[config.mk]
export PLATFORM = asap7
export DESIGN_NAME = operand_fetch_stage
export DESIGN_NICKNAME = d
export VERILOG_FILES = /design/src/rtl/riscv_pkg.sv /design/src/rtl/load_use_hazard.sv /design/src/rtl/operand_fetch_stage.sv
export SDC_FILE = /design/constraint.sdc
export NUM_CORES = 1
export LEC_CHECK = 0
export BUFFER_PORTS_ARGS = -buffer_cell BUFx3_ASAP7_75t_R
export CAP_MARGIN = 0
export CORE_UTILIZATION = 25
export CORNER = BC
export DETAILED_ROUTE_END_ITERATION = 16
export PLACE_DENSITY = 0.43
export SLEW_MARGIN = 20
export SYNTH_ARGS = -nofsm -noshare
export SYNTH_HDL_FRONTEND = slang
export SYNTH_SLANG_ARGS = --single-unit
[constraint.sdc]
# times in ps, capacitances in fF
create_clock -name clk -period 285 [get_ports clk]
set_clock_uncertainty 20 [all_clocks]
set_input_delay 28.5 -clock clk [delete_from_list [all_inputs] [get_ports clk]]
set_output_delay 28.5 -clock clk [all_outputs]
set_load 2 [all_outputs]
[src/rtl/riscv_pkg.sv]
// rtl/riscv_pkg.sv - shared core widths, x0 constant and ID/EX control field layout
package riscv_pkg;

    localparam int XLEN    = 32;
    localparam int RADDR_W = 5;
    localparam int CTRL_W  = 2;

    localparam logic [RADDR_W-1:0] REG_X0 = '0;

    typedef struct packed {
        logic regwrite;
        logic memread;
    } ex_ctrl_t;

endpackage

[src/rtl/load_use_hazard.sv]
// rtl/load_use_hazard.sv - combinational load-use detector between the ID instruction and the EX load
module load_use_hazard
    import riscv_pkg::*;
#(
    parameter int RADDR_W = riscv_pkg::RADDR_W
) (
    input  logic               id_valid,
    input  logic [RADDR_W-1:0] id_rs1_addr,
    input  logic [RADDR_W-1:0] id_rs2_addr,
    input  logic               id_use_rs1,
    input  logic               id_use_rs2,
    input  logic               ex_valid,
    input  logic               ex_memread,
    input  logic [RADDR_W-1:0] ex_rd_addr,
    output logic               hazard
);

    logic ex_load_live;
    logic rs1_dep;
    logic rs2_dep;

    // A load into x0 produces nothing a consumer can depend on.
    assign ex_load_live = ex_valid && ex_memread && (ex_rd_addr != REG_X0);
    assign rs1_dep      = id_use_rs1 && (id_rs1_addr == ex_rd_addr);
    assign rs2_dep      = id_use_rs2 && (id_rs2_addr == ex_rd_addr);
    assign hazard       = id_valid && ex_load_live && (rs1_dep || rs2_dep);

endmodule

[src/rtl/operand_fetch_stage.sv]
// rtl/operand_fetch_stage.sv - operand fetch with WB bypass, load-use bubbles and ID/EX register; OPFETCH_STALL_CNT_EN adds stall_cnt
module operand_fetch_stage
    import riscv_pkg::*;
#(
    parameter int XLEN    = riscv_pkg::XLEN,
    parameter int RADDR_W = riscv_pkg::RADDR_W,
    parameter int CNT_W   = 32
) (
    input  logic               clk,
    input  logic               rst,
    input  logic               id_valid,
    output logic               id_ready,
    input  logic [XLEN-1:0]    id_pc,
    input  logic [XLEN-1:0]    id_imm,
    input  logic [RADDR_W-1:0] id_rs1_addr,
    input  logic [RADDR_W-1:0] id_rs2_addr,
    input  logic               id_use_rs1,
    input  logic               id_use_rs2,
    input  logic [RADDR_W-1:0] id_rd_addr,
    input  logic               id_regwrite,
    input  logic               id_memread,
    output logic [RADDR_W-1:0] rf_rs1_addr,
    output logic [RADDR_W-1:0] rf_rs2_addr,
    input  logic [XLEN-1:0]    rf_rs1,
    input  logic [XLEN-1:0]    rf_rs2,
    input  logic               wb_regwrite,
    input  logic [RADDR_W-1:0] wb_rd,
    input  logic [XLEN-1:0]    wb_data,
    input  logic               flush,
    output logic               ex_valid,
    input  logic               ex_ready,
    output logic [XLEN-1:0]    ex_pc,
    output logic [XLEN-1:0]    ex_imm,
    output logic [XLEN-1:0]    ex_rs1_val,
    output logic [XLEN-1:0]    ex_rs2_val,
    output logic [RADDR_W-1:0] ex_rs1_addr,
    output logic [RADDR_W-1:0] ex_rs2_addr,
    output logic [RADDR_W-1:0] ex_rd_addr,
    output logic               ex_regwrite,
    output logic               ex_memread
`ifdef OPFETCH_STALL_CNT_EN
    ,
    output logic [CNT_W-1:0]   stall_cnt
`endif
);

    logic            hazard;
    logic            advance;
    logic            wb_live;
    logic            wb_hit1;
    logic            wb_hit2;
    logic            refresh1;
    logic            refresh2;
    logic [XLEN-1:0] op1;
    logic [XLEN-1:0] op2;
    ex_ctrl_t        ctrl_q;

    assign rf_rs1_addr = id_rs1_addr;
    assign rf_rs2_addr = id_rs2_addr;

    load_use_hazard #(
        .RADDR_W (RADDR_W)
    ) u_hazard (
        .id_valid    (id_valid),
        .id_rs1_addr (id_rs1_addr),
        .id_rs2_addr (id_rs2_addr),
        .id_use_rs1  (id_use_rs1),
        .id_use_rs2  (id_use_rs2),
        .ex_valid    (ex_valid),
        .ex_memread  (ctrl_q.memread),
        .ex_rd_addr  (ex_rd_addr),
        .hazard      (hazard)
    );

    // The register file writes at the same edge we sample, so its read data is stale on a match.
    assign wb_live  = wb_regwrite && (wb_rd != REG_X0);
    assign wb_hit1  = wb_live && (wb_rd == id_rs1_addr);
    assign wb_hit2  = wb_live && (wb_rd == id_rs2_addr);
    assign op1      = wb_hit1 ? wb_data : rf_rs1;
    assign op2      = wb_hit2 ? wb_data : rf_rs2;

    // Held operands would miss a write-back that lands while EX is stalled.
    assign refresh1 = wb_live && (wb_rd == ex_rs1_addr);
    assign refresh2 = wb_live && (wb_rd == ex_rs2_addr);

    assign advance  = !ex_valid || ex_ready;
    assign id_ready = flush || (advance && !hazard);

    assign ex_regwrite = ctrl_q.regwrite;
    assign ex_memread  = ctrl_q.memread;

    always_ff @(posedge clk or negedge rst) begin
        if (!rst) begin
            ex_valid    <= 1'b0;
            ex_pc       <= '0;
            ex_imm      <= '0;
            ex_rs1_val  <= '0;
            ex_rs2_val  <= '0;
            ex_rs1_addr <= '0;
            ex_rs2_addr <= '0;
            ex_rd_addr  <= '0;
            ctrl_q      <= '0;
        end else if (flush) begin
            ex_valid <= 1'b0;
        end else if (advance && hazard) begin
            ex_valid <= 1'b0;
        end else if (advance) begin
            ex_valid        <= id_valid;
            ex_pc           <= id_pc;
            ex_imm          <= id_imm;
            ex_rs1_val      <= op1;
            ex_rs2_val      <= op2;
            ex_rs1_addr     <= id_rs1_addr;
            ex_rs2_addr     <= id_rs2_addr;
            ex_rd_addr      <= id_rd_addr;
            ctrl_q.regwrite <= id_regwrite;
            ctrl_q.memread  <= id_memread;
        end else begin
            if (refresh1) begin
                ex_rs1_val <= wb_data;
            end
            if (refresh2) begin
                ex_rs2_val <= wb_data;
            end
        end
    end

`ifdef OPFETCH_STALL_CNT_EN
    logic stall_event;

    assign stall_event = hazard && advance && !flush;

    always_ff @(posedge clk or negedge rst) begin
        if (!rst) begin
            stall_cnt <= '0;
        end else if (stall_event && (stall_cnt != {CNT_W{1'b1}})) begin
            stall_cnt <= stall_cnt + {{(CNT_W-1){1'b0}}, 1'b1};
        end
    end
`endif

endmodule

==> flow_summary.yaml, run 1 <==
placement:
  place_ws_ps: 22.4
  dpl.hpwl_um: 3110
  gp_congestion: 0.558
  io_buffers: 346
  dp.cells: 1402
sta:
  finalHoldViolations: 0
  rsz0062_at_grt: "yes"
  relSlewSlack: 0.487
  fin_crit_sh: 0.991
  fmax_mhz: 3540
  fin_crit_ps: 283
  fin_hold_ws_ps: 0.196
  finalSetupViolCount: 0
  finalMaxSlewViolations: 0
  tns_ps: 0
  layout_setup_ws_ps: 2.48
  worstMarginPinSlew_ps: 164
cts:
  htreeDepth: 4
  clk_path_buf_depth: 2
  cts_sinks: 146
  cts_tree: "built"
  clk_latency_ps: 61
  cts-root-buf: "BUFx8"
  cts.clk_slew.worst_paths_ps: 10
  cts-buffers-inserted: 17
yosys:
  ys_warn_count: 1
  ys_types: 26
  synth_commonest_cells: "INVx1 (150), DFFASRHQNx1 (146), OA21x2 (146), AO211x2 (80), BUFx2 (67)"
  ys_ff_latch: 146
  async_flop_share: 1.00
  synth_compound_area_frac: 0.403
  yosysMostFrequentCell: "INVx1"
  synthAdderAreaFrac: 0
  synth_top_area_frac: 0.433
  synth.cell_area_um2: 128
  avgSynthCellArea_um2: 0.159
  ys_seq_area_frac: 0.433
  synthTopCellsByArea: "DFFASRHQNx1 (43%), AO211x2 (15%), OA21x2 (12%), AO221x1 (7.4%), OA211x2 (5.8%)"
  synth_xor_area_frac: 0.0376
  ys_dominant_reg_cell: "DFFASRHQNx1"
  syn_inst: 802
  synth_comb_area_leader: "compound AO/OA/AOI/OAI gates"
  synth_top_area_cell: "DFFASRHQNx1"
  synth-simple-area-share: 0.0180
critical_path:
  crit_fanout: 40
  crit_type: "register to register"
  reg2reg_depth: 8
  path_depth: 8
  start_kind: "register"
  timing.critical_path.buf_inv: 3
  max_stage_delay_ps: 51
  crit_family: "compound AO/OA/AOI/OAI gates"
  cp_data_required_time_ps: 312
  worstPathArrival_ps: 310
  path_cells: "XOR2x2 > AND4x1 > AO221x1 > BUFx6f > AO221x1 > BUFx2 > OA21x2 > BUFx2"
  critPathSlowestCell: "DFFASRHQNx1"
  cp-end-kind: "register"
floorplanning:
  std_cell_rows: 83
  pin_count: 347
  die_h_um: 24.6
  coreArea_um2: 506
  die_area_um2: 606
  die_w_um: 24.6
  start_util: 0.253
routing:
  dr.pass1.iters: 5
  wl_per_cell_um: 2.39
  antenna_left: 0
  drt_iter0_markers: 279
  viasPerCell: 6.47
  drc: 0
  routed-via-count: 12400
  wl_um: 4580
power_and_ir_drop:
  cellLeakagePower_nw: 108
  vdd_drop_max_v: 0.00546
  p_total_mw: 2.92
  p_per_area_nw_per_um2: 14000
global_route:
  track_usage: 0.0880
  grt_max_degree: 69
  grt_pass1_vias: 10800
  grt_pass1_wl_um: 6480
  grt.overflow.total: 0
cells_and_area:
  fill_cells: 2565
  drive_gt1_frac: 0.698
  areaGrowthSynthToFinish_pct: 63.5
  diodes: 0
  final_cells: 1919
  fin_nets: 1930
outcome:
  status: "complete, no violations"
hold_path:
  holdCritPathClass: "primary input to asynchronous set/reset pin"
job:
  drv_cap: 0
## report_power, final
part           switching, mW  internal, mW  total [mW]
clock network          0.402         0.610        1.01
registers             0.0397         0.810       0.850
logic                  0.454         0.604        1.06
## what timing repair did
action / 4_1_cts / 5_1_grt
pin swaps: 1 / 3
gates cloned: 0 / 0
endpoints found under the hold margin: 179 / 101
setup endpoints to repair: 1 / 40
gates resized for setup: 0 / 5
hold buffers: 289 / 193
setup buffers: 1 / 2
## path summary, 6_finish.rpt
check / from / endpoint / slack (ps)
min in group clk: rf_rs1[17] / ex_rs1_val[17] / 3
max in group asynchronous: rst / ex_rs2_val[12] / 195
worst min register to register: ex_rs2_val[5] / ex_rs2_val[5] / 29
worst max-delay path: ex_rd_addr[4] / ex_rs2_val[23] / 2
worst max register to register: ex_rd_addr[4] / ex_rs2_val[23] / 2
worst min-delay path: rst / ex_imm[23] / 0.2
## worst min-delay path, stage by stage
cell,delay [ps]
BUFx2,10
BUFx2,11
BUFx2,12
BUFx3,16
BUFx6f,19
## metrics by stage
| step | instance area [µm²] | util |
|---|---|---|
| floorplan | 134 | - |
| global placement | 166 | 0.328 |
| detailed placement | 166 | 0.328 |
| CTS | 195 | 0.385 |
| global route | 209 | 0.413 |
| finish | 209 | 0.413 |
## final cells by class
| type | count | area, µm² | share of cell area |
|---|---|---|---|
| Clock buffer | 20 | 5.79 | 0.0277 |
| Clock inverter | 12 | 1.56 | 0.00746 |
| Inverter | 150 | 6.56 | 0.0314 |
| Multi-Input combinational cell | 416 | 58.7 | 0.280 |
| Sequential cell | 146 | 55.3 | 0.265 |
| Tap cell | 166 | 4.84 | 0.0231 |
| Tie cell | 146 | 6.39 | 0.0305 |
| Timing Repair Buffer | 863 | 70.0 | 0.335 |
## state kept, by name (all words and copies together), names as in the netlist
signal and cells:
ex_imm 32, ex_pc 32, ex_rs1_val 32, ex_rs2_val 32
ex_rd_addr 5, ex_rs1_addr 5, ex_rs2_addr 5, ex_memread 1
ex_regwrite 1, ex_valid 1
## placed cells by master (no fill, tap or decap), drive strengths merged
master	instances
DFFASRHQN	146
XOR2	30
AND2	4
AO32	1
OR2	1
OAI21	2
OR4	1
OR3	1
AO221	65
NOR2	2
NAND2	5
AND5	3
OA211	64
AOI21	2
BUF	883
CKINVDC	2
TIEHI	146
OR5	3
OA21	146
INV	160
AO211	80
AO21	1
AOI22	2
AND4	3
## cells by family after synthesis
| kind of cell | after synthesis |
|---|---|
| AO/OA/AOI/OAI | 363 |
| buffers and inverters | 239 |
| flip-flops | 146 |
| XOR/XNOR | 30 |
| AND/OR/NAND/NOR | 23 |
| other | 1 |
## routing by layer
metal  routed length, µm  GRT usage
M2                  1770      0.189
M3                  2090      0.163
M4                   522     0.0516
M5                   204     0.0312
M6                     0          0
M7                     0          0
(Power assumes the default switching activity.)
==> inputs of run 2 (changes only) <==
--- a/config.mk
+++ b/config.mk
@@ -10,7 +10,9 @@
 export CORE_UTILIZATION = 25
 export CORNER = BC
 export DETAILED_ROUTE_END_ITERATION = 16
+export MAX_ROUTING_LAYER = M5
 export PLACE_DENSITY = 0.43
+export RECOVER_POWER = 100
 export SLEW_MARGIN = 20
 export SYNTH_ARGS = -nofsm -noshare
 export SYNTH_HDL_FRONTEND = slang
==> flow_summary.yaml, run 2 (same netlist as run 1, synthesis figures left out) <==
power_and_ir_drop:
  p_total_mw: 2.89
  p_per_area_nw_per_um2: 14000
  vdd_drop_max_v: 0.00465
  cellLeakagePower_nw: 103
cts:
  cts_sinks: 146
  htreeDepth: 4
  cts-root-buf: "BUFx8"
  cts_tree: "built"
  cts-buffers-inserted: 17
  cts.clk_slew.worst_paths_ps: 11
  clk_path_buf_depth: 2
  clk_latency_ps: 63
sta:
  layout_setup_ws_ps: -5.63
  rsz0062_at_grt: "yes"
  tns_ps: -5.63
  fin_crit_ps: 291
  finalMaxSlewViolations: 0
  worstMarginPinSlew_ps: 168
  fmax_mhz: 3440
  fin_crit_sh: 1.02
  finalHoldViolations: 0
  finalSetupViolCount: 1
  relSlewSlack: 0.476
critical_path:
  r2r-start: "ex_rd_addr[4]"
  start_kind: "register"
  rrSetupSlack_ps: -6
  crit_type: "register to register"
  worstPathArrival_ps: 317
  cp_data_required_time_ps: 311
  reg2reg_depth: 9
  cp-end-kind: "register"
  rr_endpoint: "ex_pc[28]"
  crit_fanout: 21
  setup.worst_path.end: "ex_pc[28]"
  cp-startpoint: "ex_rd_addr[4]"
routing:
  route.m3.wl_um: 2100
  antenna_left: 0
  m4_length_um: 463
  viasPerCell: 6.48
  drc: 0
  dr.pass1.iters: 5
  wl_um: 4600
  wirelength_m2_um: 1860
  drt_iter0_markers: 316
  wl_per_cell_um: 2.40
  routed-via-count: 12400
placement:
  io_buffers: 346
  dp.cells: 1407
  gp_congestion: 0.616
  dpl.hpwl_um: 3160
global_route:
  track_usage: 0.116
  grt.overflow.total: 0
  grt_max_degree: 69
  grt_pass1_vias: 10800
  grt_pass1_wl_um: 6590
floorplanning:
  std_cell_rows: 83
  coreArea_um2: 506
  start_util: 0.253
  die_area_um2: 606
  pin_count: 347
  die_h_um: 24.6
  die_w_um: 24.6
cells_and_area:
  final_common_cell: "BUFx2"
  fin_nets: 1924
  utilization: 0.409
  diodes: 0
  final_cells: 1913
  fill_cells: 2582
  areaGrowthSynthToFinish_pct: 61.7
  layout_common_cells: "BUFx2 (636), BUFx3 (209), INVx1 (150)"
  drive_gt1_frac: 0.697
outcome:
  status: "complete, but fails checks"
  failed_checks: "negative setup slack"
hold_path:
  holdCritPathClass: "primary input to register"
job:
  drv_cap: 0
[run 2: cell types whose count changed in the layout (fill, tap and decap cells not counted), sizes merged]
cell / before / now
BUF: 883 / 876
CKINVDC: 2 / 5
INV: 160 / 158
[run 2: how the worst min path moves through the flow]
| stage | from | endpoint | slack, ps | cells past startpoint |
|---|---|---|---|---|
| 5_1_grt | id_pc[7] | ex_pc[7] | 0.2 | 6 |
| 6_report | id_pc[7] | ex_pc[7] | 3 | 6 |
| 2_1_floorplan | rst | ex_imm[0] | -8 | 0 |
| 3_5_place_dp | id_memread | ex_memread | 23 | 3 |
| 4_1_cts | wb_data[23] | ex_rs2_val[23] | -30 | 3 |
| 3_3_place_gp | id_memread | ex_memread | 23 | 3 |
[run 2: stage by stage]
step	hold slack, ps	setup slack [ps]	instance area (µm²)
6_report	2.87	-5.63	207
2_1_floorplan	-8.40	50.5	134
5_1_grt	0.163	-8.12	207
4_1_cts	-30.1	-4.70	196
3_5_place_dp	22.6	19.0	166
3_3_place_gp	22.6	21.2	166
[run 2: worst max-delay path, stage by stage, from the launching register on]
cell	delay, ps
DFFASRHQNx1	52
XOR2x2	29
AND4x1	24
AO32x2	25
BUFx4f	20
BUFx10	21
AO211x2	27
BUFx2	12
OA21x2	15
BUFx2	13
[run 2: per-layer routing]
metal  global-route usage  part of all wire
M7                      -                 0
M2                  0.206              0.40
M6                      -                 0
M4                 0.0413              0.10
M5                 0.0274             0.036
M3                  0.164              0.46
[run 2: timing repair]
action / 4_1_cts / 5_1_grt
gates cloned: 0 / 0
hold endpoints to repair: 189 / 91
setup buffers: 1 / 2
endpoints found under the setup margin: 1 / 31
hold buffers: 289 / 182
pin swaps: 1 / 1
gates resized for setup: 0 / 3
[run 2: final cells by class]
| type | count | area [µm²] | share of cell area |
|---|---|---|---|
| clock buffers | 19 | 5.77 | 0.0279 |
| clock inverters | 13 | 2.41 | 0.0116 |
| inverters | 150 | 6.56 | 0.0317 |
| multi-input cells | 416 | 58.7 | 0.284 |
| flip-flops and latches | 146 | 55.3 | 0.268 |
| well taps | 166 | 4.84 | 0.0234 |
| tie cells | 146 | 6.39 | 0.0309 |
| repair buffers | 857 | 66.8 | 0.323 |
[run 2: power by group]
part           switching [mW]  internal, mW  total, mW
clock                   0.418         0.621       1.04
combinational           0.447         0.551      0.998
sequential             0.0400         0.811      0.851
==> inputs of run 3 (changes only) <==
--- a/config.mk
+++ b/config.mk
@@ -13,7 +13,9 @@
 export MAX_ROUTING_LAYER = M5
 export PLACE_DENSITY = 0.43
 export RECOVER_POWER = 100
+export REMOVE_ABC_BUFFERS = 1
 export SLEW_MARGIN = 20
 export SYNTH_ARGS = -nofsm -noshare
 export SYNTH_HDL_FRONTEND = slang
 export SYNTH_SLANG_ARGS = --single-unit
+export TNS_END_PERCENT = 5
==> flow_summary.yaml, run 3 (same netlist as run 1, synthesis figures left out) <==
outcome:
  status: "complete, but fails checks"
  failed_checks: "negative setup slack"
sta:
  worstMarginPinSlew_ps: 155
  layout_setup_ws_ps: -5.51
  finalSetupViolCount: 1
  fin_crit_sh: 1.02
  rsz0062_at_grt: "yes"
  fin_crit_ps: 291
  finalMaxSlewViolations: 0
  relSlewSlack: 0.514
  tns_ps: -5.51
  finalHoldViolations: 0
  fmax_mhz: 3440
cells_and_area:
  utilization: 0.409
  layout_common_cells: "BUFx2 (624), BUFx3 (221), INVx1 (150)"
  final_cell_area_um2: 207
  regArea_um2: 55.3
  final_common_cell: "BUFx2"
  drive_gt1_frac: 0.700
  fill_cells: 2601
  fin_nets: 1932
  areaGrowthSynthToFinish_pct: 61.8
  diodes: 0
  final_cells: 1921
  multiInputGateArea_um2: 58.9
routing:
  drc: 0
  dr.pass1.iters: 4
  viasPerCell: 6.40
  wl_per_cell_um: 2.35
  routed-via-count: 12300
  wl_um: 4520
  route.m3.wl_um: 2000
  m4_length_um: 518
  drt_iter0_markers: 317
  wirelength_m2_um: 1840
  antenna_left: 0
critical_path:
  rrSetupSlack_ps: 3
  cp-end-kind: "output pin"
  crit_fanout: 4
  worstPathArrival_ps: 242
  path_cells: "XOR2x2 > AND4x1 > AO32x2 > BUFx6f > NAND2x2 > AO21x1 > BUFx3"
  critPathSlowestCell: "DFFASRHQNx1"
  reg2reg_depth: 9
  max_stage_delay_ps: 53
  rr_endpoint: "ex_rs2_val[18]"
  cp_data_required_time_ps: 237
  crit_type: "register to output pin"
  start_kind: "register"
  r2r-start: "ex_rd_addr[3]"
cts:
  htreeDepth: 4
  cts_sinks: 146
  cts.clk_slew.worst_paths_ps: 11
  clk_path_buf_depth: 2
  clk_latency_ps: 64
  cts-root-buf: "BUFx8"
  cts-buffers-inserted: 17
  cts_tree: "built"
global_route:
  grt.overflow.total: 0
  grt_pass1_wl_um: 6490
  grt_max_degree: 68
  grt_pass1_vias: 10800
  track_usage: 0.115
power_and_ir_drop:
  p_total_mw: 2.87
  p_per_area_nw_per_um2: 13900
  vdd_drop_max_v: 0.00526
  cellLeakagePower_nw: 105
hold_path:
  hold_path_end: "ex_rs1_val[4]"
  holdCritPathClass: "primary input to register"
  min_path_cells: 5
  min-delay-start: "rf_rs1[4]"
job:
  drv_cap: 0
floorplanning:
  die_h_um: 24.6
  coreArea_um2: 506
  pin_count: 347
  start_util: 0.253
  die_area_um2: 606
  die_w_um: 24.6
  std_cell_rows: 83
placement:
  io_buffers: 346
  placed_area_um2: 167
  dp.cells: 1414
  gp_congestion: 0.603
  dpl.hpwl_um: 3090
run 3: changes by cell type in the layout (fill, tap and decap cells not counted), sizes merged:
cell,before,now
BUF,876,884
CKINVDC,5,1
INV,158,162
run 3: where the power goes:
group,total [mW],switching (mW),internal [mW]
clock network,1.01,0.399,0.612
registers,0.850,0.0390,0.811
logic,1.01,0.449,0.560
total,2.87,0.888,1.98
run 3: how the worst max path moves through the flow:
stage,start,to,slack (ps),cells past startpoint
after global placement,ex_rd_addr[4],ex_rs1_addr[3],23,6
after floorplan,ex_rd_addr[4],ex_imm[0],-411,5
final,ex_rd_addr[2],id_ready,-6,7
after global routing,ex_rd_addr[2],id_ready,-15,7
after detailed placement,ex_rd_addr[1],ex_rs2_val[6],19,6
after CTS,ex_rd_addr[2],id_ready,-9,7
run 3: worst max-delay path: cells and delay by family, from the launching register on:
kind                      cells  cell delay, ps
DFF                           1              53
AOI/OAI and AO/OA             2              40
xor gates and xnor gates      1              29
buffers and inverters         2              29
and+or+nand+nor               2              28
run 3: per-layer routing:
metal,track usage,vias up,share of wire
M5,0.0241,0,0.034
M4,0.0486,180,0.11
M1,-,4579,-
M7,-,-,0
M3,0.160,820,0.44
M6,-,0,0
M2,0.202,6720,0.41
run 3: layout make-up:
class / count / area share
clock buffers: 19 / 0.0279
clock inverters: 13 / 0.00669
inverters: 150 / 0.0317
multi-input cells: 416 / 0.285
flip-flops and latches: 146 / 0.267
well taps: 166 / 0.0234
tie cells: 146 / 0.0309
repair buffers: 865 / 0.327
run 3: what timing repair did:
| item | CTS | global route |
|---|---|---|
| pin swaps | 5 | 5 |
| gates resized for setup | 4 | 11 |
| gates cloned | 0 | 1 |
| setup buffers | 5 | 7 |
| hold buffers | 291 | 171 |
| endpoints found under the hold margin | 190 | 85 |
| endpoints found under the setup margin | 1 | 66 |
run 3: stage by stage:
step	hold slack, ps	worst slack, ps
after CTS	-32.9	-8.97
final	2.81	-5.51
after global placement	21.6	22.5
after floorplan	-8.40	-411
after global routing	-0.00809	-15.0
after detailed placement	22.0	18.7
